## src/rtl/lfm_burst_sequencer.sv

```systemverilog
// lfm_burst_sequencer: schedules a stepped-frequency LFM burst on a dds_lfm chirp core.
// Rev 1.0
`default_nettype none

module lfm_burst_sequencer #(
  parameter int CNT_W     = 32,
  parameter int NP_W      = 16,
  parameter int TO_MARGIN = 16
) (
  input  logic             clk,
  input  logic             rst,
  input  logic             arm_i,
  input  logic             abort_i,
  input  logic [31:0]      cfg_f_start_i,
  input  logic [31:0]      cfg_f_stop_i,
  input  logic [31:0]      cfg_f_step_i,
  input  logic [31:0]      cfg_f_clk_i,
  input  logic [63:0]      cfg_chirp_len_i,
  input  logic [CNT_W-1:0] cfg_pri_i,
  input  logic [NP_W-1:0]  cfg_n_pulses_i,
  input  logic             dds_busy_i,
  input  logic             dds_done_i,
  output logic             dds_start_o,
  output logic [31:0]      dds_f_start_o,
  output logic [31:0]      dds_f_stop_o,
  output logic [31:0]      dds_f_clk_o,
  output logic [63:0]      dds_chirp_len_o,
  output logic             busy_o,
  output logic [NP_W-1:0]  pulse_idx_o,
  output logic             burst_done_o,
  output logic             aborted_o,
  output logic             pri_overrun_o,
  output logic             err_cfg_o,
  output logic             err_timeout_o
);

  typedef enum logic [2:0] {
    S_IDLE = 3'd0,
    S_FIRE = 3'd1,
    S_WAIT = 3'd2,
    S_GAP  = 3'd3,
    S_END  = 3'd4
  } state_t;

  state_t           state_q, state_d;
  logic             pend_q, pend_d;
  logic             abort_q, abort_d;
  logic [31:0]      f_start_q, f_start_d;
  logic [31:0]      f_stop_q, f_stop_d;
  logic [31:0]      step_q, step_d;
  logic [31:0]      f_clk_q, f_clk_d;
  logic [63:0]      len_q, len_d;
  logic [CNT_W-1:0] pri_q, pri_d;
  logic [NP_W-1:0]  np_q, np_d;
  logic [NP_W-1:0]  idx_q, idx_d;
  logic [CNT_W-1:0] pri_cnt_q, pri_cnt_d;
  logic [63:0]      to_cnt_q, to_cnt_d;
  logic             aborted_q, aborted_d;
  logic             ovr_q, ovr_d;
  logic             ecfg_q, ecfg_d;
  logic             eto_q, eto_d;

  logic             w_go_fire, w_advance;
  logic [CNT_W-1:0] w_pri_inc;
  logic [63:0]      w_to_inc;
  logic [64:0]      w_to_lim;
  logic             w_to_exp, w_cfg_ok, w_last, w_pri_end, w_abort;

  assign w_pri_inc = (pri_cnt_q == '1) ? pri_cnt_q : pri_cnt_q + CNT_W'(1);
  assign w_to_inc  = (to_cnt_q == '1) ? to_cnt_q : to_cnt_q + 64'd1;
  // 65-bit limit so a huge chirp_len cannot wrap the timeout threshold
  assign w_to_lim  = {1'b0, len_q} + 65'(TO_MARGIN);
  assign w_to_exp  = {1'b0, w_to_inc} > w_to_lim;
  assign w_cfg_ok  = (cfg_chirp_len_i != '0) && (cfg_n_pulses_i != '0) &&
                     (cfg_f_clk_i != '0) && (cfg_f_stop_i >= cfg_f_start_i) &&
                     (cfg_pri_i != '0);
  assign w_last    = (idx_q == np_q - NP_W'(1));
  assign w_pri_end = (pri_cnt_q >= pri_q - CNT_W'(1));
  assign w_abort   = abort_q | abort_i;

  always_comb begin
    state_d   = state_q;
    pend_d    = pend_q;
    abort_d   = abort_q;
    f_start_d = f_start_q;
    f_stop_d  = f_stop_q;
    step_d    = step_q;
    f_clk_d   = f_clk_q;
    len_d     = len_q;
    pri_d     = pri_q;
    np_d      = np_q;
    idx_d     = idx_q;
    pri_cnt_d = w_pri_inc;
    to_cnt_d  = w_to_inc;
    aborted_d = aborted_q;
    ovr_d     = ovr_q;
    ecfg_d    = ecfg_q;
    eto_d     = eto_q;
    w_go_fire = 1'b0;
    w_advance = 1'b0;

    if (state_q != S_IDLE && abort_i) abort_d = 1'b1;

    case (state_q)
      S_IDLE: begin
        if (arm_i) begin
          f_start_d = cfg_f_start_i;
          f_stop_d  = cfg_f_stop_i;
          step_d    = cfg_f_step_i;
          f_clk_d   = cfg_f_clk_i;
          len_d     = cfg_chirp_len_i;
          pri_d     = cfg_pri_i;
          np_d      = cfg_n_pulses_i;
          idx_d     = '0;
          abort_d   = 1'b0;
          pend_d    = 1'b0;
          aborted_d = 1'b0;
          ovr_d     = 1'b0;
          ecfg_d    = 1'b0;
          eto_d     = 1'b0;
          if (!w_cfg_ok) begin
            ecfg_d  = 1'b1;
            state_d = S_END;
          end else if (dds_busy_i) begin
            pend_d = 1'b1;
          end else begin
            w_go_fire = 1'b1;
          end
        end else if (pend_q && !dds_busy_i) begin
          pend_d    = 1'b0;
          w_go_fire = 1'b1;
        end
      end
      S_FIRE: state_d = S_WAIT;
      S_WAIT: begin
        if (dds_done_i) begin
          if (w_pri_end) ovr_d = 1'b1;
          if (w_last || w_abort) begin
            aborted_d = aborted_q | w_abort;
            state_d   = S_END;
          end else if (w_pri_end) begin
            w_go_fire = 1'b1;
            w_advance = 1'b1;
          end else begin
            state_d = S_GAP;
          end
        end else if (w_to_exp) begin
          eto_d     = 1'b1;
          aborted_d = aborted_q | w_abort;
          state_d   = S_END;
        end
      end
      S_GAP: begin
        if (w_abort) begin
          aborted_d = 1'b1;
          state_d   = S_END;
        end else if (w_pri_end) begin
          w_go_fire = 1'b1;
          w_advance = 1'b1;
        end
      end
      S_END:   state_d = S_IDLE;
      default: state_d = S_IDLE;
    endcase

    // Counters read 0 in the FIRE cycle so that count == pri-1 lands one cycle before the next start
    if (w_go_fire) begin
      state_d   = S_FIRE;
      pri_cnt_d = '0;
      to_cnt_d  = '0;
    end
    if (w_advance) begin
      idx_d     = idx_q + NP_W'(1);
      f_start_d = f_start_q + step_q;
      f_stop_d  = f_stop_q + step_q;
    end
  end

  always_ff @(posedge clk or posedge rst) begin
    if (rst) begin
      state_q   <= S_IDLE;
      pend_q    <= 1'b0;
      abort_q   <= 1'b0;
      f_start_q <= '0;
      f_stop_q  <= '0;
      step_q    <= '0;
      f_clk_q   <= '0;
      len_q     <= '0;
      pri_q     <= '0;
      np_q      <= '0;
      idx_q     <= '0;
      pri_cnt_q <= '0;
      to_cnt_q  <= '0;
      aborted_q <= 1'b0;
      ovr_q     <= 1'b0;
      ecfg_q    <= 1'b0;
      eto_q     <= 1'b0;
    end else begin
      state_q   <= state_d;
      pend_q    <= pend_d;
      abort_q   <= abort_d;
      f_start_q <= f_start_d;
      f_stop_q  <= f_stop_d;
      step_q    <= step_d;
      f_clk_q   <= f_clk_d;
      len_q     <= len_d;
      pri_q     <= pri_d;
      np_q      <= np_d;
      idx_q     <= idx_d;
      pri_cnt_q <= pri_cnt_d;
      to_cnt_q  <= to_cnt_d;
      aborted_q <= aborted_d;
      ovr_q     <= ovr_d;
      ecfg_q    <= ecfg_d;
      eto_q     <= eto_d;
    end
  end

  assign dds_start_o     = (state_q == S_FIRE);
  assign busy_o          = (state_q == S_FIRE) || (state_q == S_WAIT) || (state_q == S_GAP);
  assign burst_done_o    = (state_q == S_END);
  assign dds_f_start_o   = f_start_q;
  assign dds_f_stop_o    = f_stop_q;
  assign dds_f_clk_o     = f_clk_q;
  assign dds_chirp_len_o = len_q;
  assign pulse_idx_o     = idx_q;
  assign aborted_o       = aborted_q;
  assign pri_overrun_o   = ovr_q;
  assign err_cfg_o       = ecfg_q;
  assign err_timeout_o   = eto_q;

endmodule

`default_nettype wire

```

## config.mk

```make
export PLATFORM = asap7
export DESIGN_NAME = lfm_burst_sequencer
export DESIGN_NICKNAME = d
export VERILOG_FILES = /design/src/rtl/lfm_burst_sequencer.sv
export SDC_FILE = /design/constraint.sdc
export NUM_CORES = 1
export LEC_CHECK = 0
export BUFFER_PORTS_ARGS = -buffer_cell BUFx3_ASAP7_75t_R
export CORE_ASPECT_RATIO = 2
export CORE_MARGIN = 1
export CORE_UTILIZATION = 60
export CORNER = BC
export CTS_CLUSTER_SIZE = 24
export DETAILED_ROUTE_END_ITERATION = 16
export PLACE_DENSITY_LB_ADDON = 0.15
export REMOVE_ABC_BUFFERS = 1
export SLEW_MARGIN = 5
export SYNTH_ARGS = -nofsm -noshare
export SYNTH_HDL_FRONTEND = slang
export SYNTH_SLANG_ARGS = --single-unit
```

## constraint.sdc

```tcl
# times in ps, capacitances in fF
create_clock -name clk -period 870 [get_ports clk]
set_input_delay 43.5 -clock clk [delete_from_list [all_inputs] [get_ports clk]]
set_output_delay 43.5 -clock clk [all_outputs]
set_load 1 [all_outputs]
```

## asap7_excerpts/config.mk

```make
# From asap7/config.mk (excerpt)
# The design's config.mk overrides what is set with ?=.
export DONT_USE_CELLS          = *x1p*_ASAP7* *xp*_ASAP7*
export DONT_USE_CELLS          += SDF* ICG*
export MIN_ROUTING_LAYER       ?= M2
export MIN_CLK_ROUTING_LAYER   ?= M4
export MAX_ROUTING_LAYER       ?= M7
```

## asap7_excerpts/tech.lef

```lef
# From asap7/lef/asap7_tech_1x_201209.lef (excerpt)
LAYER M1
  TYPE ROUTING ;
  DIRECTION VERTICAL ;
  PITCH 0.036 ;
  WIDTH 0.018 ;
END M1
LAYER M2
  TYPE ROUTING ;
  DIRECTION HORIZONTAL ;
  WIDTH 0.018 ;
  PITCH 0.045 0.036 ;
END M2
LAYER M3
  TYPE ROUTING ;
  DIRECTION VERTICAL ;
  PITCH 0.036 ;
  WIDTH 0.018 ;
END M3
LAYER M4
  TYPE ROUTING ;
  DIRECTION HORIZONTAL ;
  PITCH 0.048 ;
  WIDTH 0.024 ;
END M4
LAYER M5
  TYPE ROUTING ;
  DIRECTION VERTICAL ;
  PITCH 0.048 ;
  WIDTH 0.024 ;
END M5
LAYER M6
  TYPE ROUTING ;
  DIRECTION HORIZONTAL ;
  PITCH 0.064 ;
  WIDTH 0.032 ;
END M6
LAYER M7
  TYPE ROUTING ;
  DIRECTION VERTICAL ;
  PITCH 0.064 ;
  WIDTH 0.032 ;
  TYPE ROUTING ;
  DIRECTION VERTICAL ;
END M7
# From asap7/lef/asap7sc7p5t_28_R_1x_220121a.lef (excerpt)
SITE asap7sc7p5t
  CLASS CORE ;
  SIZE 0.054 BY 0.270 ;
END asap7sc7p5t
```

## asap7_excerpts/setRC.tcl

```tcl
# From asap7/setRC.tcl (excerpt)
# Resistance in kohm and capacitance in fF, per um of wire. Final timing uses extracted values instead.
set_layer_rc -layer M2 -resistance 4.62311E-02 -capacitance 1.84542E-01
set_layer_rc -layer M3 -resistance 3.63251E-02 -capacitance 1.53955E-01
set_layer_rc -layer M4 -resistance 2.03083E-02 -capacitance 1.89434E-01
set_layer_rc -layer M5 -resistance 1.93005E-02 -capacitance 1.71593E-01
set_layer_rc -layer M6 -resistance 1.18619E-02 -capacitance 1.76146E-01
set_layer_rc -layer M7 -resistance 1.25311E-02 -capacitance 1.47030E-01
set_wire_rc -signal -resistance 3.23151E-02 -capacitance 1.73323E-01
set_wire_rc -clock -resistance 5.13971E-02 -capacitance 1.44549E-01
```

## asap7_excerpts/cells.lib

```liberty
/* An excerpt, not the whole library; the values are those that the flow read. Cells: for some kinds
   of gate, the type with the most instances after synthesis of the first run. Some cells of the
   worst setup path after synthesis of the first run are included. Delay tables are given for some
   arcs of that path, cut to the rows and columns near its slews and loads. Where several tables fit
   an arc's edges, the slowest sets its delay; tables that set no delay on this path are left out.
   Further tables are examples, with their first few index points only. All files have the units and
   conditions of the first. Everything else is left out. */
/* asap7/lib/NLDM/asap7sc7p5t_AO_RVT_FF_nldm_211120.lib.gz */
library (asap7sc7p5t_AO_RVT_FF_nldm_211120) {
  delay_model : table_lookup;
  capacitive_load_unit (1,ff);
  leakage_power_unit : "1pW";
  time_unit : "1ps";
  voltage_unit : "1V";
  input_threshold_pct_fall : 50;
  input_threshold_pct_rise : 50;
  nom_temperature : 0;
  nom_voltage : 0.77;
  output_threshold_pct_fall : 50;
  output_threshold_pct_rise : 50;
  slew_lower_threshold_pct_fall : 10;
  slew_lower_threshold_pct_rise : 10;
  slew_upper_threshold_pct_fall : 90;
  slew_upper_threshold_pct_rise : 90;
  operating_conditions (PVT_0P77V_0C) {
    process : 1;
    temperature : 0;
    voltage : 0.77;
  }
  lu_table_template (delay_template_7x7_x1) {
    variable_1 : input_net_transition;
    variable_2 : total_output_net_capacitance;
  }
  cell (AO21x1_ASAP7_75t_R) {
    area : 0.08748;
    pin (Y) {
      direction : output;
      function : "(A1 * A2) + (B)";
      timing () {
        related_pin : "B";
        timing_sense : positive_unate;
        timing_type : combinational;
        when : "(!A1 * A2)";
        cell_rise (delay_template_7x7_x1) {
          index_1 ("20, 40, 80");
          index_2 ("0.72, 1.44, 2.88");
          values ( \
            "13.9533, 16.1035, 20.0729", \
            "16.7949, 18.9545, 22.9151", \
            "20.3276, 22.5761, 26.5879" \
          );
        }
      }
    }
    pin (A1) {
      direction : input;
      capacitance : 0.620008;
      rise_capacitance : 0.620008;
      fall_capacitance : 0.611597;
    }
    pin (A2) {
      direction : input;
      capacitance : 0.634173;
      rise_capacitance : 0.634173;
      fall_capacitance : 0.634001;
    }
    pin (B) {
      direction : input;
      capacitance : 0.634463;
      rise_capacitance : 0.626818;
      fall_capacitance : 0.634463;
    }
  }
}
/* asap7/lib/NLDM/asap7sc7p5t_INVBUF_RVT_FF_nldm_220122.lib.gz */
library (asap7sc7p5t_INVBUF_RVT_FF_nldm_211120) {
  lu_table_template (delay_template_7x7_x1) {
    variable_1 : input_net_transition;
    variable_2 : total_output_net_capacitance;
  }
  cell (BUFx3_ASAP7_75t_R) {
    area : 0.08748;
    pin (Y) {
      direction : output;
      function : "A";
      timing () {
        related_pin : "A";
        timing_sense : positive_unate;
        timing_type : combinational;
        cell_fall (delay_template_7x7_x1) {
          index_1 ("10, 20");
          index_2 ("2.88, 5.76");
          values ( \
            "15.4008, 18.1104", \
            "18.4813, 21.196" \
          );
        }
      }
    }
    pin (A) {
      direction : input;
      capacitance : 0.693513;
      rise_capacitance : 0.693366;
      fall_capacitance : 0.693513;
    }
  }
  cell (INVx1_ASAP7_75t_R) {
    area : 0.04374;
    leakage_power () {
      value : 32.6162;
    }
    pin (Y) {
      direction : output;
      function : "!A";
    }
    pin (A) {
      direction : input;
      capacitance : 0.683716;
      rise_capacitance : 0.683678;
      fall_capacitance : 0.683716;
    }
  }
}
/* asap7/lib/NLDM/asap7sc7p5t_OA_RVT_FF_nldm_211120.lib.gz */
library (asap7sc7p5t_OA_RVT_FF_nldm_211120) {
  lu_table_template (delay_template_7x7_x1) {
    variable_1 : input_net_transition;
    variable_2 : total_output_net_capacitance;
  }
  power_lut_template (power_template_7x7_x1) {
    variable_1 : input_transition_time;
    variable_2 : total_output_net_capacitance;
  }
  cell (OA21x2_ASAP7_75t_R) {
    area : 0.10206;
    leakage_power () {
      value : 118.393;
    }
    pin (Y) {
      direction : output;
      function : "(A1 * B) + (A2 * B)";
      timing () {
        related_pin : "A1";
        timing_sense : positive_unate;
        timing_type : combinational;
        cell_fall (delay_template_7x7_x1) {
          index_1 ("10, 20");
          index_2 ("1.44, 2.88");
          values ( \
            "18.0556, 20.5361", \
            "20.2547, 22.7275" \
          );
        }
      }
      internal_power () {
        related_pin : "B";
        when : "(!A1 * A2)";
        rise_power (power_template_7x7_x1) {
          index_1 ("5, 10");
          index_2 ("1.44, 2.88");
          values ( \
            "0.2211, 0.231332", \
            "0.215092, 0.224645" \
          );
        }
      }
    }
    pin (A1) {
      direction : input;
      capacitance : 0.618357;
      rise_capacitance : 0.61012;
      fall_capacitance : 0.618357;
    }
    pin (A2) {
      direction : input;
      capacitance : 0.64849;
      rise_capacitance : 0.64849;
      fall_capacitance : 0.648421;
    }
    pin (B) {
      direction : input;
      capacitance : 0.636321;
      rise_capacitance : 0.636321;
      fall_capacitance : 0.629252;
    }
  }
}
/* asap7/lib/NLDM/asap7sc7p5t_SIMPLE_RVT_FF_nldm_211120.lib.gz */
library (asap7sc7p5t_SIMPLE_RVT_FF_nldm_250407) {
  lu_table_template (delay_template_7x7) {
    variable_1 : input_net_transition;
    variable_2 : total_output_net_capacitance;
  }
  cell (AND4x1_ASAP7_75t_R) {
    area : 0.10206;
    pin (Y) {
      direction : output;
      function : "(A * B * C * D)";
      timing () {
        related_pin : "B";
        timing_sense : positive_unate;
        timing_type : combinational;
        cell_rise (delay_template_7x7) {
          index_1 ("5, 10, 20");
          index_2 ("1.44, 2.88");
          values ( \
            "23.2283, 28.0631", \
            "24.134, 28.9659", \
            "26.0965, 30.9288" \
          );
        }
      }
    }
    pin (A) {
      direction : input;
      capacitance : 0.65759;
      rise_capacitance : 0.656388;
      fall_capacitance : 0.65759;
    }
    pin (B) {
      direction : input;
      capacitance : 0.613859;
      rise_capacitance : 0.613859;
      fall_capacitance : 0.603316;
    }
    pin (C) {
      direction : input;
      capacitance : 0.612111;
      rise_capacitance : 0.612111;
      fall_capacitance : 0.600632;
    }
    pin (D) {
      direction : input;
      capacitance : 0.630056;
      rise_capacitance : 0.630056;
      fall_capacitance : 0.617848;
    }
  }
  cell (NAND2x1_ASAP7_75t_R) {
    area : 0.08748;
    pin (Y) {
      direction : output;
      function : "(!A) + (!B)";
      timing () {
        related_pin : "B";
        timing_sense : negative_unate;
        timing_type : combinational;
        cell_rise (delay_template_7x7) {
          index_1 ("10, 20");
          index_2 ("0.72, 1.44");
          values ( \
            "7.80387, 9.91639", \
            "10.0462, 12.84" \
          );
        }
      }
    }
    pin (A) {
      direction : input;
      capacitance : 1.07898;
      rise_capacitance : 1.07898;
      fall_capacitance : 1.04531;
    }
    pin (B) {
      direction : input;
      capacitance : 1.08055;
      rise_capacitance : 1.07894;
      fall_capacitance : 1.08055;
    }
  }
  cell (NOR2x1_ASAP7_75t_R) {
    area : 0.08748;
    pin (Y) {
      direction : output;
      function : "(!A * !B)";
      timing () {
        related_pin : "B";
        timing_sense : negative_unate;
        timing_type : combinational;
        cell_fall (delay_template_7x7) {
          index_1 ("10, 20");
          index_2 ("1.44, 2.88, 5.76");
          values ( \
            "9.07232, 12.5792, 19.3799", \
            "11.4265, 15.6103, 22.5113" \
          );
        }
      }
    }
    pin (A) {
      direction : input;
      capacitance : 1.08944;
      rise_capacitance : 1.05275;
      fall_capacitance : 1.08944;
    }
    pin (B) {
      direction : input;
      capacitance : 1.10419;
      rise_capacitance : 1.10419;
      fall_capacitance : 1.10223;
    }
  }
  cell (OR3x1_ASAP7_75t_R) {
    area : 0.08748;
    cell_leakage_power : 72.8067;
    leakage_power () {
      value : 72.8067;
    }
    pin (Y) {
      direction : output;
      function : "(A) + (B) + (C)";
    }
    pin (A) {
      direction : input;
      capacitance : 0.653695;
      rise_capacitance : 0.653695;
      fall_capacitance : 0.652467;
    }
    pin (B) {
      direction : input;
      capacitance : 0.613187;
      rise_capacitance : 0.60146;
      fall_capacitance : 0.613187;
    }
    pin (C) {
      direction : input;
      capacitance : 0.646268;
      rise_capacitance : 0.633163;
      fall_capacitance : 0.646268;
    }
  }
  cell (OR4x1_ASAP7_75t_R) {
    area : 0.10206;
    pin (Y) {
      direction : output;
      function : "(A) + (B) + (C) + (D)";
      timing () {
        related_pin : "C";
        timing_sense : positive_unate;
        timing_type : combinational;
        cell_fall (delay_template_7x7) {
          index_1 ("5, 10");
          index_2 ("0.72, 1.44");
          values ( \
            "25.011, 27.8934", \
            "25.9044, 28.7735" \
          );
        }
      }
    }
    pin (A) {
      direction : input;
      capacitance : 0.65693;
      rise_capacitance : 0.65693;
      fall_capacitance : 0.65538;
    }
    pin (B) {
      direction : input;
      capacitance : 0.613645;
      rise_capacitance : 0.602144;
      fall_capacitance : 0.613645;
    }
    pin (C) {
      direction : input;
      capacitance : 0.612334;
      rise_capacitance : 0.599666;
      fall_capacitance : 0.612334;
    }
    pin (D) {
      direction : input;
      capacitance : 0.630443;
      rise_capacitance : 0.61667;
      fall_capacitance : 0.630443;
    }
  }
}
/* asap7/lib/NLDM/asap7sc7p5t_SEQ_RVT_FF_nldm_220123.lib */
library (asap7sc7p5t_SEQ_RVT_FF_nldm_220123) {
  power_lut_template (passive_power_template_7x1) {
    variable_1 : input_transition_time;
  }
  cell (DFFASRHQNx1_ASAP7_75t_R) {
    area : 0.37908;
    leakage_power () {
      value : 190.671;
    }
    pin (QN) {
      direction : output;
      function : "IQN";
    }
    pin (CLK) {
      direction : input;
      capacitance : 0.503152;
      rise_capacitance : 0.503152;
      fall_capacitance : 0.502958;
      internal_power () {
        when : "(!D * !RESETN * !SETN * !QN)";
        rise_power (passive_power_template_7x1) {
          index_1 ("5, 10");
          values ( \
            "0.3345, 0.32966" \
          );
        }
      }
    }
    pin (D) {
      direction : input;
      capacitance : 0.623429;
      rise_capacitance : 0.623429;
      fall_capacitance : 0.620511;
    }
    pin (RESETN) {
      direction : input;
      capacitance : 0.802909;
      rise_capacitance : 0.802909;
      fall_capacitance : 0.800303;
    }
    pin (SETN) {
      direction : input;
      capacitance : 1.16446;
      rise_capacitance : 1.16211;
      fall_capacitance : 1.16446;
    }
    ff (IQN,IQNN) {
      clear : "!SETN";
      clocked_on : "CLK";
      next_state : "!D";
      preset : "!RESETN";
    }
  }
}
```

Cells and area after synthesis of the first run, for the excerpt's cell types
{"cell_type": "DFFASRHQNx1", "n": 361, "total_area_um2": 136.848}
{"cell_type": "INVx1", "n": 325, "total_area_um2": 14.216}
{"cell_type": "OA21x2", "n": 312, "total_area_um2": 31.843}
{"cell_type": "OR3x1", "n": 269, "total_area_um2": 23.532}
{"cell_type": "AO21x1", "n": 205, "total_area_um2": 17.933}
{"cell_type": "NAND2x1", "n": 167, "total_area_um2": 14.609}
{"cell_type": "OR4x1", "n": 116, "total_area_um2": 11.839}
{"cell_type": "NOR2x1", "n": 95, "total_area_um2": 8.311}
{"cell_type": "AND4x1", "n": 28, "total_area_um2": 2.858}
{"cell_type": "BUFx3", "n": 19, "total_area_um2": 1.662}
{"cell_type": "other types (43)", "n": 1304, "total_area_um2": 158.820}
{"cell_type": "all cells", "n": 3201, "total_area_um2": 422.470}

Cell delays on the worst setup path before layout of the first run
Ideal clock, no wire load.
{"block": "synth_launch", "path_type": "reg2reg", "launch_clk_at_ps": 0.0}
{"cell_type": "DFFASRHQNx1", "pins": "CLK->QN", "edges": "rise->rise", "in_slew_ps": 0.0, "fanout": 1, "load_fF": 0.69, "arc_delay_ps": 35.3, "out_arrival_ps": 35.3}
{"cell_type": "BUFx3", "pins": "A->Y", "edges": "rise->rise", "in_slew_ps": 13.3, "fanout": 7, "load_fF": 5.57, "arc_delay_ps": 18.4, "out_arrival_ps": 53.7}
{"cell_type": "AND4x1", "pins": "B->Y", "edges": "rise->rise", "in_slew_ps": 14.4, "fanout": 2, "load_fF": 1.76, "arc_delay_ps": 26.1, "out_arrival_ps": 79.7}
{"cell_type": "BUFx3", "pins": "A->Y", "edges": "rise->rise", "in_slew_ps": 17.1, "fanout": 10, "load_fF": 6.90, "arc_delay_ps": 20.6, "out_arrival_ps": 100.4}
{"cell_type": "AND5x2", "pins": "C->Y", "edges": "rise->rise", "in_slew_ps": 17.0, "fanout": 3, "load_fF": 2.69, "arc_delay_ps": 31.8, "out_arrival_ps": 132.2}
{"cell_type": "AND2x2", "pins": "B->Y", "edges": "rise->rise", "in_slew_ps": 16.3, "fanout": 8, "load_fF": 5.31, "arc_delay_ps": 23.8, "out_arrival_ps": 156.0}
{"cell_type": "AND5x1", "pins": "D->Y", "edges": "rise->rise", "in_slew_ps": 19.7, "fanout": 1, "load_fF": 1.01, "arc_delay_ps": 31.9, "out_arrival_ps": 187.9}
{"cell_type": "XNOR2x2", "pins": "B->Y", "edges": "rise->fall", "in_slew_ps": 14.0, "fanout": 1, "load_fF": 0.61, "arc_delay_ps": 25.0, "out_arrival_ps": 212.9}
{"cell_type": "OR4x1", "pins": "C->Y", "edges": "fall->fall", "in_slew_ps": 6.5, "fanout": 2, "load_fF": 1.14, "arc_delay_ps": 27.0, "out_arrival_ps": 239.9}
{"cell_type": "OA21x2", "pins": "A1->Y", "edges": "fall->fall", "in_slew_ps": 12.1, "fanout": 1, "load_fF": 0.63, "arc_delay_ps": 17.1, "out_arrival_ps": 257.0}
{"cell_type": "OR4x1", "pins": "D->Y", "edges": "fall->fall", "in_slew_ps": 6.1, "fanout": 1, "load_fF": 0.43, "arc_delay_ps": 24.5, "out_arrival_ps": 281.5}
{"cell_type": "OA211x2", "pins": "B->Y", "edges": "fall->fall", "in_slew_ps": 8.4, "fanout": 1, "load_fF": 0.54, "arc_delay_ps": 24.8, "out_arrival_ps": 306.4}
{"cell_type": "OA211x2", "pins": "A1->Y", "edges": "fall->fall", "in_slew_ps": 9.0, "fanout": 1, "load_fF": 1.09, "arc_delay_ps": 22.5, "out_arrival_ps": 328.9}
{"cell_type": "BUFx4f", "pins": "A->Y", "edges": "fall->fall", "in_slew_ps": 10.4, "fanout": 10, "load_fF": 7.97, "arc_delay_ps": 18.3, "out_arrival_ps": 347.1}
{"cell_type": "NOR2x2", "pins": "B->Y", "edges": "fall->rise", "in_slew_ps": 13.2, "fanout": 10, "load_fF": 8.01, "arc_delay_ps": 17.3, "out_arrival_ps": 364.5}
{"cell_type": "AO21x1", "pins": "B->Y", "edges": "rise->rise", "in_slew_ps": 27.9, "fanout": 2, "load_fF": 1.68, "arc_delay_ps": 17.9, "out_arrival_ps": 382.4}
{"cell_type": "NOR2x1", "pins": "B->Y", "edges": "rise->fall", "in_slew_ps": 13.4, "fanout": 3, "load_fF": 1.85, "arc_delay_ps": 10.9, "out_arrival_ps": 393.3}
{"cell_type": "BUFx3", "pins": "A->Y", "edges": "fall->fall", "in_slew_ps": 14.9, "fanout": 10, "load_fF": 5.62, "arc_delay_ps": 19.5, "out_arrival_ps": 412.8}
{"cell_type": "BUFx2", "pins": "A->Y", "edges": "fall->fall", "in_slew_ps": 12.7, "fanout": 10, "load_fF": 6.74, "arc_delay_ps": 23.1, "out_arrival_ps": 435.8}
{"cell_type": "NAND2x1", "pins": "B->Y", "edges": "fall->rise", "in_slew_ps": 19.7, "fanout": 1, "load_fF": 0.62, "arc_delay_ps": 9.6, "out_arrival_ps": 445.4}
{"block": "synth_path_end", "arrival_ps": 445.4, "required_time_ps": 854.8, "path_slack_ps": 409.4}

==> flow_metrics.tcl, run 1 <==
set metrics [dict create \
    netSwitchingPower_uw 1920 \
    vias 34600 \
    power_density_nw_per_um2 9410 \
    crit_path_top_delay_cell "INVx2" \
    finalHoldViolCount 0 \
    via_per_inst 7.81 \
    cp.required_ps 923 \
    synth-main-ff-cell "DFFASRHQNx1" \
    drt_iter0_drc 651 \
    drt-total-wl_mm 11.5 \
    num_io_pins 429 \
    ys_top_cells_by_count "DFFASRHQNx1, INVx1, OA21x2, OR3x1, AO21x1" \
    synth_area_leaders "DFFASRHQNx1, OA21x2, XNOR2x2" \
    grt_pass1_vias 32000 \
    fin_area_sq_um 500 \
    power_frac_comb_pct 63.4 \
    n_antenna_cell 0 \
    path_buf_inv 1 \
    synthArstFlopShare_pct 100 \
    finalSetupViolations 0 \
    syn-instance-count 3201 \
    relSlewSlack_pct 4.02 \
    post-route-period-util_pct 79.8 \
    cp_max_fo 42 \
    yosysSeqAreaShare_pct 32.4 \
    yosys.cell_types.count 53 \
    cts.path.max_buffers 3 \
    die_width_um 20.8 \
    firstDrtPassIters 6 \
    ys_ff_latch 361 \
    grt_max_degree 109 \
    cts_root_buf "BUFx8" \
    yosys_warnings 1 \
    min_path_type "input port to flop" \
    num_rows 138 \
    syn_to_final_growth_pct 18.4 \
    rsz0062_at_grt "false" \
    critPathMaxStageDelay_ps 93 \
    insertion_delay_ps 73 \
    grt_pass1_wl_mm 17.2 \
    power_switching_share_pct 40.8 \
    p_clk_share_pct 9.4 \
    synthesis.area_sq_um 422 \
    internal-power_uw 2790 \
    path_clk_slew_ps 14 \
    die_h_um 39.5 \
    dieArea_sq_um 821 \
    arrival_ps 747 \
    worst_setup_path_start_kind "flop" \
    synth.largest_area_cell "DFFASRHQNx1" \
    nNetsFinal 4390 \
    ant_nets 0 \
    end_kind "flop" \
    cts_tree "built" \
    drive_above_1_share_pct 43.2 \
    numCtsBuffers 19 \
    portBuffers 428 \
    worstPathCellList "AND4x1, AND5x2, AND4x1, AND2x2, XNOR2x2, OA22x2, AO221x1, AO222x2, AO221x1, OA211x2, NOR2x2, INVx2, OA211x2, AOI211x1" \
    cts.sinks 361 \
    grt_overflow_total 0 \
    start_util_pct 60.7 \
    core-area_sq_um 696 \
    worst_pin_slew_ps 307 \
    p_leak_uw 0.294 \
    gp_congestion 0.603 \
    min_period_ps 694 \
    avgSynthCellArea_sq_um 0.132 \
    cap_violations 0 \
    irDropWorstVdd_mv 3.02 \
    status "finished, final reports clean" \
    routedWlPerCell_um 2.61 \
    critPathTopFamily "simple AND/OR/NAND/NOR gates" \
    slew_violations 0 \
    yosysTopAreaCellShare_pct 32.4 \
    yosysMostFrequentCell "DFFASRHQNx1" \
    path_class "flop to flop" \
    whs_ps 2.12 \
    final.setup_skew_ps 8.87 \
    place_area_sq_um 470 \
    dp_hpwl_mm 8.82 \
    drc 0 \
    cts-htree-levels 1 \
    seq_power_share_pct 27.2 \
    grtUsageTotal_pct 16.4 \
    fmax_ghz 1.44 \
]
## kinds of logic after synthesis
logic type	count (synthesis)	share of synthesized area [%]
xor gates and xnor gates	282	10.7
other	1	0.0104
and+or+nand+nor	1071	23.9
DFF	361	32.4
AOI/OAI and AO/OA	884	23.4
buffers and inverters	519	6.97
adders and majority gates	83	2.61
## layer usage
| layer | global-route usage (%) | vias up | wire length, um |
|---|---|---|---|
| M5 | 4.87 | 2 | 528 |
| M7 | 0 | - | 0 |
| M4 | 3.32 | 295 | 1160 |
| M2 | 29.8 | 19200 | 3160 |
| M1 | - | 12700 | - |
| M6 | 0 | 0 | 1 |
| M3 | 40.7 | 2394 | 6690 |
## cell type report
cell class	instances	area [sq um]
inverter	326	14.3
timing repair buffer	753	61.9
sequential	361	137
tap	276	8.05
tie	361	15.8
clock buffer	28	6.84
multi-input combinational	2320	256
fill	3605	196
clock inverter	3	0.292
## timing repair
item / CTS / global route
resized for setup: 0 / 0
hold buffers: 309 / 2
setup buffers: 0 / 0
hold endpoints to repair: 245 / 2
## worst paths after layout
check	endpoint	depth (start not counted)	slack, ps	startpoint
worst max register to register	dds_f_start_o[31]	14	176	pri_q[1]
worst min-delay path	dds_f_start_o[30]	4	2	cfg_f_start_i[30]
worst max-delay path	dds_f_start_o[31]	14	176	pri_q[1]
min in group asynchronous	dds_f_clk_o[20]	3	6	rst
worst min register to register	err_cfg_o	1	40	err_cfg_o
max in group asynchronous	pulse_idx_o[2]	4	690	rst
## power groups by stage
stage | sequential [uW] | clock, uW | combinational [uW]
6_report | 1280 | 443 | 2990
5_1_grt | 1300 | 460 | 3080
4_1_cts | 1280 | 445 | 2960
3_5_place_dp | 1290 | 0 | 2900
3_3_place_gp | 1280 | 0 | 2890
2_1_floorplan | 1250 | 0 | 2480
## flip-flops by register name, indices dropped and copies added, names as in the netlist
register	count
abort_q	1
aborted_o	1
dds_chirp_len_o	64
dds_f_clk_o	32
dds_f_start_o	32
dds_f_stop_o	32
err_cfg_o	1
err_timeout_o	1
np_q	16
pend_q	1
pri_cnt_q	32
pri_overrun_o	1
pri_q	32
pulse_idx_o	16
state_q	3
step_q	32
to_cnt_q	64
## cells in the final DEF (no fill, tap or decap), types with 11 or more instances in the layout
| cell type | synthesis | routed |
|---|---|---|
| OR4x1 | 116 | 116 |
| NOR3x1 | 29 | 28 |
| NAND2x1 | 167 | 167 |
| AO211x2 | 11 | 11 |
| AOI21x1 | 56 | 56 |
| MAJx2 | 81 | 81 |
| OR3x1 | 269 | 268 |
| OR2x2 | 114 | 113 |
| BUFx2 | 161 | 316 |
| TIEHIx1 | 1 | 361 |
| BUFx3 | 19 | 436 |
| AO221x1 | 23 | 23 |
| BUFx16f | 0 | 17 |
| OAI21x1 | 93 | 93 |
| DFFASRHQNx1 | 361 | 361 |
| OAI22x1 | 18 | 18 |
| OA31x2 | 12 | 12 |
| NOR2x1 | 95 | 94 |
| AND4x1 | 28 | 28 |
| OR5x1 | 49 | 49 |
| INVx1 | 325 | 323 |
| OA21x2 | 312 | 312 |
| OA211x2 | 55 | 55 |
| AND3x1 | 78 | 78 |
| XNOR2x2 | 169 | 169 |
| OA22x2 | 13 | 13 |
| AO22x1 | 13 | 13 |
| AO32x1 | 38 | 38 |
| XOR2x2 | 110 | 110 |
| AND2x2 | 102 | 102 |
| AO21x1 | 205 | 205 |
## worst min-delay path: cells and delay by family
family                 cells  cell delay (ps)
buffers and inverters      2               20
AOI/OAI and AO/OA          2               20
## stage by stage
step | instances | TNS [ps] | power [uW] | setup slack [ps] | util, %
after floorplan | 3368 | -22.3 | 3720 | -4.88 | -
after global placement | 4085 | 0 | 4180 | 201 | 67.6
after detailed placement | 4085 | 0 | 4190 | 198 | 67.6
after CTS | 4425 | 0 | 4680 | 186 | 71.8
after global routing | 4428 | 0 | 4840 | 166 | 71.9
final | 4428 | 0 | 4710 | 176 | 71.9
Power figures use the tool's default switching activity.
==> inputs of run 2 (changes only) <==
--- a/config.mk
+++ b/config.mk
@@ -8,7 +8,7 @@
 export BUFFER_PORTS_ARGS = -buffer_cell BUFx3_ASAP7_75t_R
 export CORE_ASPECT_RATIO = 2
 export CORE_MARGIN = 1
-export CORE_UTILIZATION = 60
+export CORE_UTILIZATION = 54
 export CORNER = BC
 export CTS_CLUSTER_SIZE = 24
 export DETAILED_ROUTE_END_ITERATION = 16
==> constraint.sdc (replaced) <==
# times in ps, capacitances in fF
create_clock -name clk -period 610 [get_ports clk]
set_input_delay 30.5 -clock clk [delete_from_list [all_inputs] [get_ports clk]]
set_output_delay 30.5 -clock clk [all_outputs]
set_load 1 [all_outputs]
==> run 2 against run 1 <==
Fmax is 23% higher. First-iteration DRC count is 29% higher. Register-to-register slack worse by 130 ps. Critical endpoint is now dds_f_stop_o[22].
==> flow_metrics.tcl, run 2 (same netlist as run 1, synthesis figures left out) <==
set metrics [dict create \
    grt_overflow_total 0 \
    wl_m2_mm 4.05 \
    reg2reg_depth 15 \
    irDropWorstVdd_mv 4.80 \
    power_density_nw_per_um2 13000 \
    nNetsFinal 4708 \
    insertion_delay_ps 77 \
    grt_pass1_wl_mm 17.4 \
    dp_hpwl_mm 7.87 \
    drive_above_1_share_pct 47.2 \
    cts.path.max_buffers 3 \
    drt_iter0_drc 842 \
    start_util_pct 54.4 \
    status "finished, final reports clean" \
    p_leak_uw 0.311 \
    grt_max_degree 131 \
    worst_setup_path_start_kind "flop" \
    cp.required_ps 676 \
    relSlewSlack_pct 24.0 \
    routedWlPerCell_um 2.37 \
    num_io_pins 429 \
    gp_congestion 0.605 \
    critPathLaunch "pri_q[1]" \
    core-area_sq_um 777 \
    grtUsageTotal_pct 14.6 \
    die_h_um 41.6 \
    cap_violations 0 \
    fin_area_sq_um 526 \
    worst_pin_slew_ps 243 \
    rsz0062_at_grt "false" \
    final_cell_mix "BUFx2, BUFx3, DFFASRHQNx1, TIEHIx1, INVx1" \
    finalHoldViolCount 0 \
    dr_wl_m3_mm 5.46 \
    slew_violations 0 \
    grt_pass1_vias 33000 \
    layout_commonest_cell "BUFx2" \
    cts.sinks 361 \
    dieArea_sq_um 905 \
    cts-htree-levels 1 \
    fin_setup_tns_ps 0 \
    path_class "flop to flop" \
    reg2reg_setup_slack_ps 46 \
    die_width_um 21.8 \
    drt-total-wl_mm 11.3 \
    drc 0 \
    wl_m4_mm 1.59 \
    min_period_ps 564 \
    numCtsBuffers 20 \
    via_per_inst 7.69 \
    cts_root_buf "BUFx8" \
    portBuffers 428 \
    syn_to_final_growth_pct 24.4 \
    end_kind "flop" \
    min_path_type "input port to async pin" \
    firstDrtPassIters 4 \
    fmax_ghz 1.77 \
    whs_ps 2.12 \
    final.setup_skew_ps 9.98 \
    place_area_sq_um 472 \
    n_antenna_cell 0 \
    ant_nets 0 \
    cp_max_fo 36 \
    regToRegStartpoint "pri_q[1]" \
    finalSetupViolations 0 \
    vias 36600 \
    path_clk_slew_ps 15 \
    fill_cells 3899 \
    cts_tree "built" \
    post-route-period-util_pct 92.5 \
    num_rows 146 \
    arrival_ps 630 \
]
## run 2: cell count changes in the layout (fill, tap and decap cells not counted), sizes merged
cell / change
INV: +2
CKINVDC: +2
BUF: +316
## run 2: critical path, cell delays in order (launching register included)
cell and delay [ps]:
DFFASRHQNx1 60, AND4x1 53, AND5x2 45, AND4x1 52, AND2x2 25, XNOR2x2 28
OA22x2 20, AO221x1 22, AO222x2 30, AO221x1 20, OA211x2 32, NOR2x2 26
NOR2x2 59, AO21x1 30, AO221x1 20, BUFx2 13
## run 2: stage by stage
step / util, % / setup WS [ps] / total power (uW) / cells
after global placement: 60.8 / 65.6 / 5890 / 4116
after floorplan: - / -252 / 5310 / 3368
after CTS: 67.6 / 47.4 / 6790 / 4761
after detailed placement: 60.8 / 59.2 / 5930 / 4116
final: 67.7 / 45.9 / 6840 / 4764
after global routing: 67.7 / 31.0 / 7050 / 4764
## run 2: layer usage
metal | share of wire [%] | global-route usage, %
M3 | 48 | 29.6
M2 | 36 | 35.6
M7 | 0 | 0
M4 | 14 | 4.07
M5 | 1.8 | 1.96
M6 | 0 | 0
## run 2: worst paths after layout
path                                    endpoint
worst min register to register     pri_overrun_o
min in group clk                   pri_overrun_o
worst max-delay path            dds_f_stop_o[22]
worst max register to register  dds_f_stop_o[22]
worst min-delay path                   pri_q[30]
max in group asynchronous             step_q[22]
## run 2: area by class of cell
type / instances / area [sq um] / area share, %
Tap cell: 292 / 8.51 / 1.62
Inverter: 326 / 14.3 / 2.73
Multi-Input combinational cell: 2320 / 256 / 48.8
Timing Repair Buffer: 1070 / 85.7 / 16.3
Clock buffer: 27 / 7.01 / 1.33
Sequential cell: 361 / 137 / 26.0
Clock inverter: 7 / 1.11 / 0.211
Tie cell: 361 / 15.8 / 3.00
## run 2: timing repair
item | CTS | global route
endpoints found under the hold margin | 299 | 1
hold buffers | 611 | 1
resized for setup | 0 | 0
setup buffers | 0 | 0
## run 2: power breakdown
group	internal [uW]	total, uW	switching, uW	leakage (uW)
Clock	332	670	338	0.00753
Combinational	2470	4340	1870	0.262
Sequential	1280	1830	547	0.0414
==> inputs of run 3 (changes only) <==
--- a/config.mk
+++ b/config.mk
@@ -12,8 +12,9 @@
 export CORNER = BC
 export CTS_CLUSTER_SIZE = 24
 export DETAILED_ROUTE_END_ITERATION = 16
-export PLACE_DENSITY_LB_ADDON = 0.15
+export PLACE_DENSITY_LB_ADDON = 0.08
 export REMOVE_ABC_BUFFERS = 1
+export SKIP_CTS_REPAIR_TIMING = 1
 export SLEW_MARGIN = 5
 export SYNTH_ARGS = -nofsm -noshare
 export SYNTH_HDL_FRONTEND = slang
==> run 3 against run 2 <==
The run now ends with negative hold slack unresolved. Die area unchanged. Clock-buffer cell count grew 5. First-iteration DRC count down 5.3%. Sequential power barely moved. Sequential share of layout area increased by 0.24 points. Largest cell class unchanged. Final cell count is 1.4% lower. Setup slack got worse by 35 ps. Global-route usage fell by 1.2 points. Non-clock buffer count is 66 lower. Fmax decreased by 5.8%.
==> flow_metrics.tcl, run 3 (same netlist as run 1, synthesis figures left out) <==
set metrics [dict create \
    syn_to_final_growth_pct 23.3 \
    ant_nets 0 \
    cts_root_buf "BUFx8" \
    final_core_util_pct 67.0 \
    cts_tree "built" \
    grt_pass1_wl_mm 15.9 \
    end_kind "flop" \
    die_h_um 41.6 \
    status "complete, but fails checks" \
    arrival_ps 664 \
    critPathLaunch "pri_q[1]" \
    dp_hpwl_mm 7.92 \
    reg2reg_setup_slack_ps 11 \
    drc 0 \
    p_leak_uw 0.308 \
    regToRegStartpoint "pri_q[1]" \
    core-area_sq_um 777 \
    portBuffers 428 \
    num_io_pins 429 \
    finalHoldViolCount 1 \
    grt_max_degree 70 \
    cap_violations 0 \
    relSlewSlack_pct 25.1 \
    die_width_um 21.8 \
    fill_cells 4063 \
    grtUsageTotal_pct 13.4 \
    num_rows 146 \
    power_density_nw_per_um2 13100 \
    reg2reg_depth 16 \
    final_cell_mix "BUFx2, BUFx3, DFFASRHQNx1, TIEHIx1, INVx1" \
    path_class "flop to flop" \
    nNetsFinal 4642 \
    worst_pin_slew_ps 240 \
    rsz0062_at_grt "false" \
    rr_endpoint "dds_f_start_o[9]" \
    cp.required_ps 676 \
    path_clk_slew_ps 19 \
    finalSetupViolations 0 \
    slew_violations 0 \
    final.setup_skew_ps 10.1 \
    start_util_pct 54.4 \
    grt_overflow_total 0 \
    drt-total-wl_mm 11.0 \
    grt_pass1_vias 29600 \
    min_path_type "input port to async pin" \
    post-route-period-util_pct 98.1 \
    layout_commonest_cell "BUFx2" \
    via_per_inst 7.66 \
    crit_path_end "dds_f_start_o[9]" \
    cts.path.max_buffers 3 \
    gp_congestion 0.600 \
    min_period_ps 599 \
    violations "negative hold slack" \
    fin_setup_tns_ps 0 \
    numCtsBuffers 20 \
    fmax_ghz 1.67 \
    n_antenna_cell 0 \
    dieArea_sq_um 905 \
    routedWlPerCell_um 2.35 \
    insertion_delay_ps 75 \
    drt_iter0_drc 797 \
    cts.sinks 361 \
    cts-htree-levels 1 \
    firstDrtPassIters 5 \
    drive_above_1_share_pct 46.4 \
    cp_max_fo 26 \
    vias 36000 \
    irDropWorstVdd_mv 5.78 \
    worst_setup_path_start_kind "flop" \
    whs_ps -0.465 \
]
[run 3: cell count changes in the layout (fill, tap and decap cells not counted), moves of 3 or more]
cell	before	now
BUFx12	2	6
BUFx2	615	545
BUFx3	447	457
BUFx6f	9	5
INVx3	5	2
[run 3: worst max-delay path: stages (launching register included)]
cell and delay, ps:
DFFASRHQNx1 61, AND4x1 53, AND5x2 45, AND4x1 53, AND2x2 25, XNOR2x2 28
OA22x2 20, AO221x1 22, AO222x2 30, AO221x1 20, OA211x2 33, NOR2x2 15
BUFx3 33, OR2x2 49, BUFx6f 26, OAI21x1 15, AO21x1 17
[run 3: where the power goes]
part           switching [uW]  internal [uW]  total [uW]
registers                 542           1280        1830
clock network             334            384         717
logic                    1850           2440        4290
total                    2730           4110        6830
[run 3: area by class of cell]
type | count | area [sq um] | share of cell area [%]
Multi-Input combinational cell | 2320 | 256 | 49.2
Clock buffer | 32 | 8.27 | 1.59
Tie cell | 361 | 15.8 | 3.03
Inverter | 326 | 14.3 | 2.75
Sequential cell | 361 | 137 | 26.3
Timing Repair Buffer | 1004 | 80.2 | 15.4
Clock inverter | 2 | 0.481 | 0.0924
Tap cell | 292 | 8.51 | 1.63
[run 3: how the worst min path moves through the flow]
stage | start | endpoint | slack (ps) | cells past startpoint
finish | rst | dds_f_clk_o[18] | -0.5 | 4
floorplan | cfg_pri_i[18] | pri_q[18] | 32 | 2
global route | cfg_f_start_i[31] | dds_f_start_o[31] | -0.3 | 5
global placement | pri_overrun_o | pri_overrun_o | 40 | 1
CTS | cfg_pri_i[18] | pri_q[18] | -40 | 3
detailed placement | pri_overrun_o | pri_overrun_o | 40 | 1
[run 3: per-stage QoR]
step | cells | total power (uW) | cell area (sq um) | setup WS (ps)
6_report | 4698 | 6830 | 521 | 11.3
5_1_grt | 4698 | 7050 | 521 | 4.20
4_1_cts | 4156 | 6640 | 481 | 36.0
3_5_place_dp | 4122 | 5920 | 473 | 38.4
3_3_place_gp | 4122 | 5890 | 473 | 44.1
2_1_floorplan | 3368 | 5310 | 423 | -252
[run 3: layer usage]
metal  wire length, um  global-route usage, %  vias to the layer above  part of all wire [%]
M1                   -                      -                    13200                     -
M2                4100                   34.1                    19800                    37
M3                5330                   26.2                     2740                    48
M4                1450                   3.94                      182                    13
M5                 169                   1.53                        0                   1.5
M6                   0                      0                        0                     0
M7                   0                      0                        -                     0
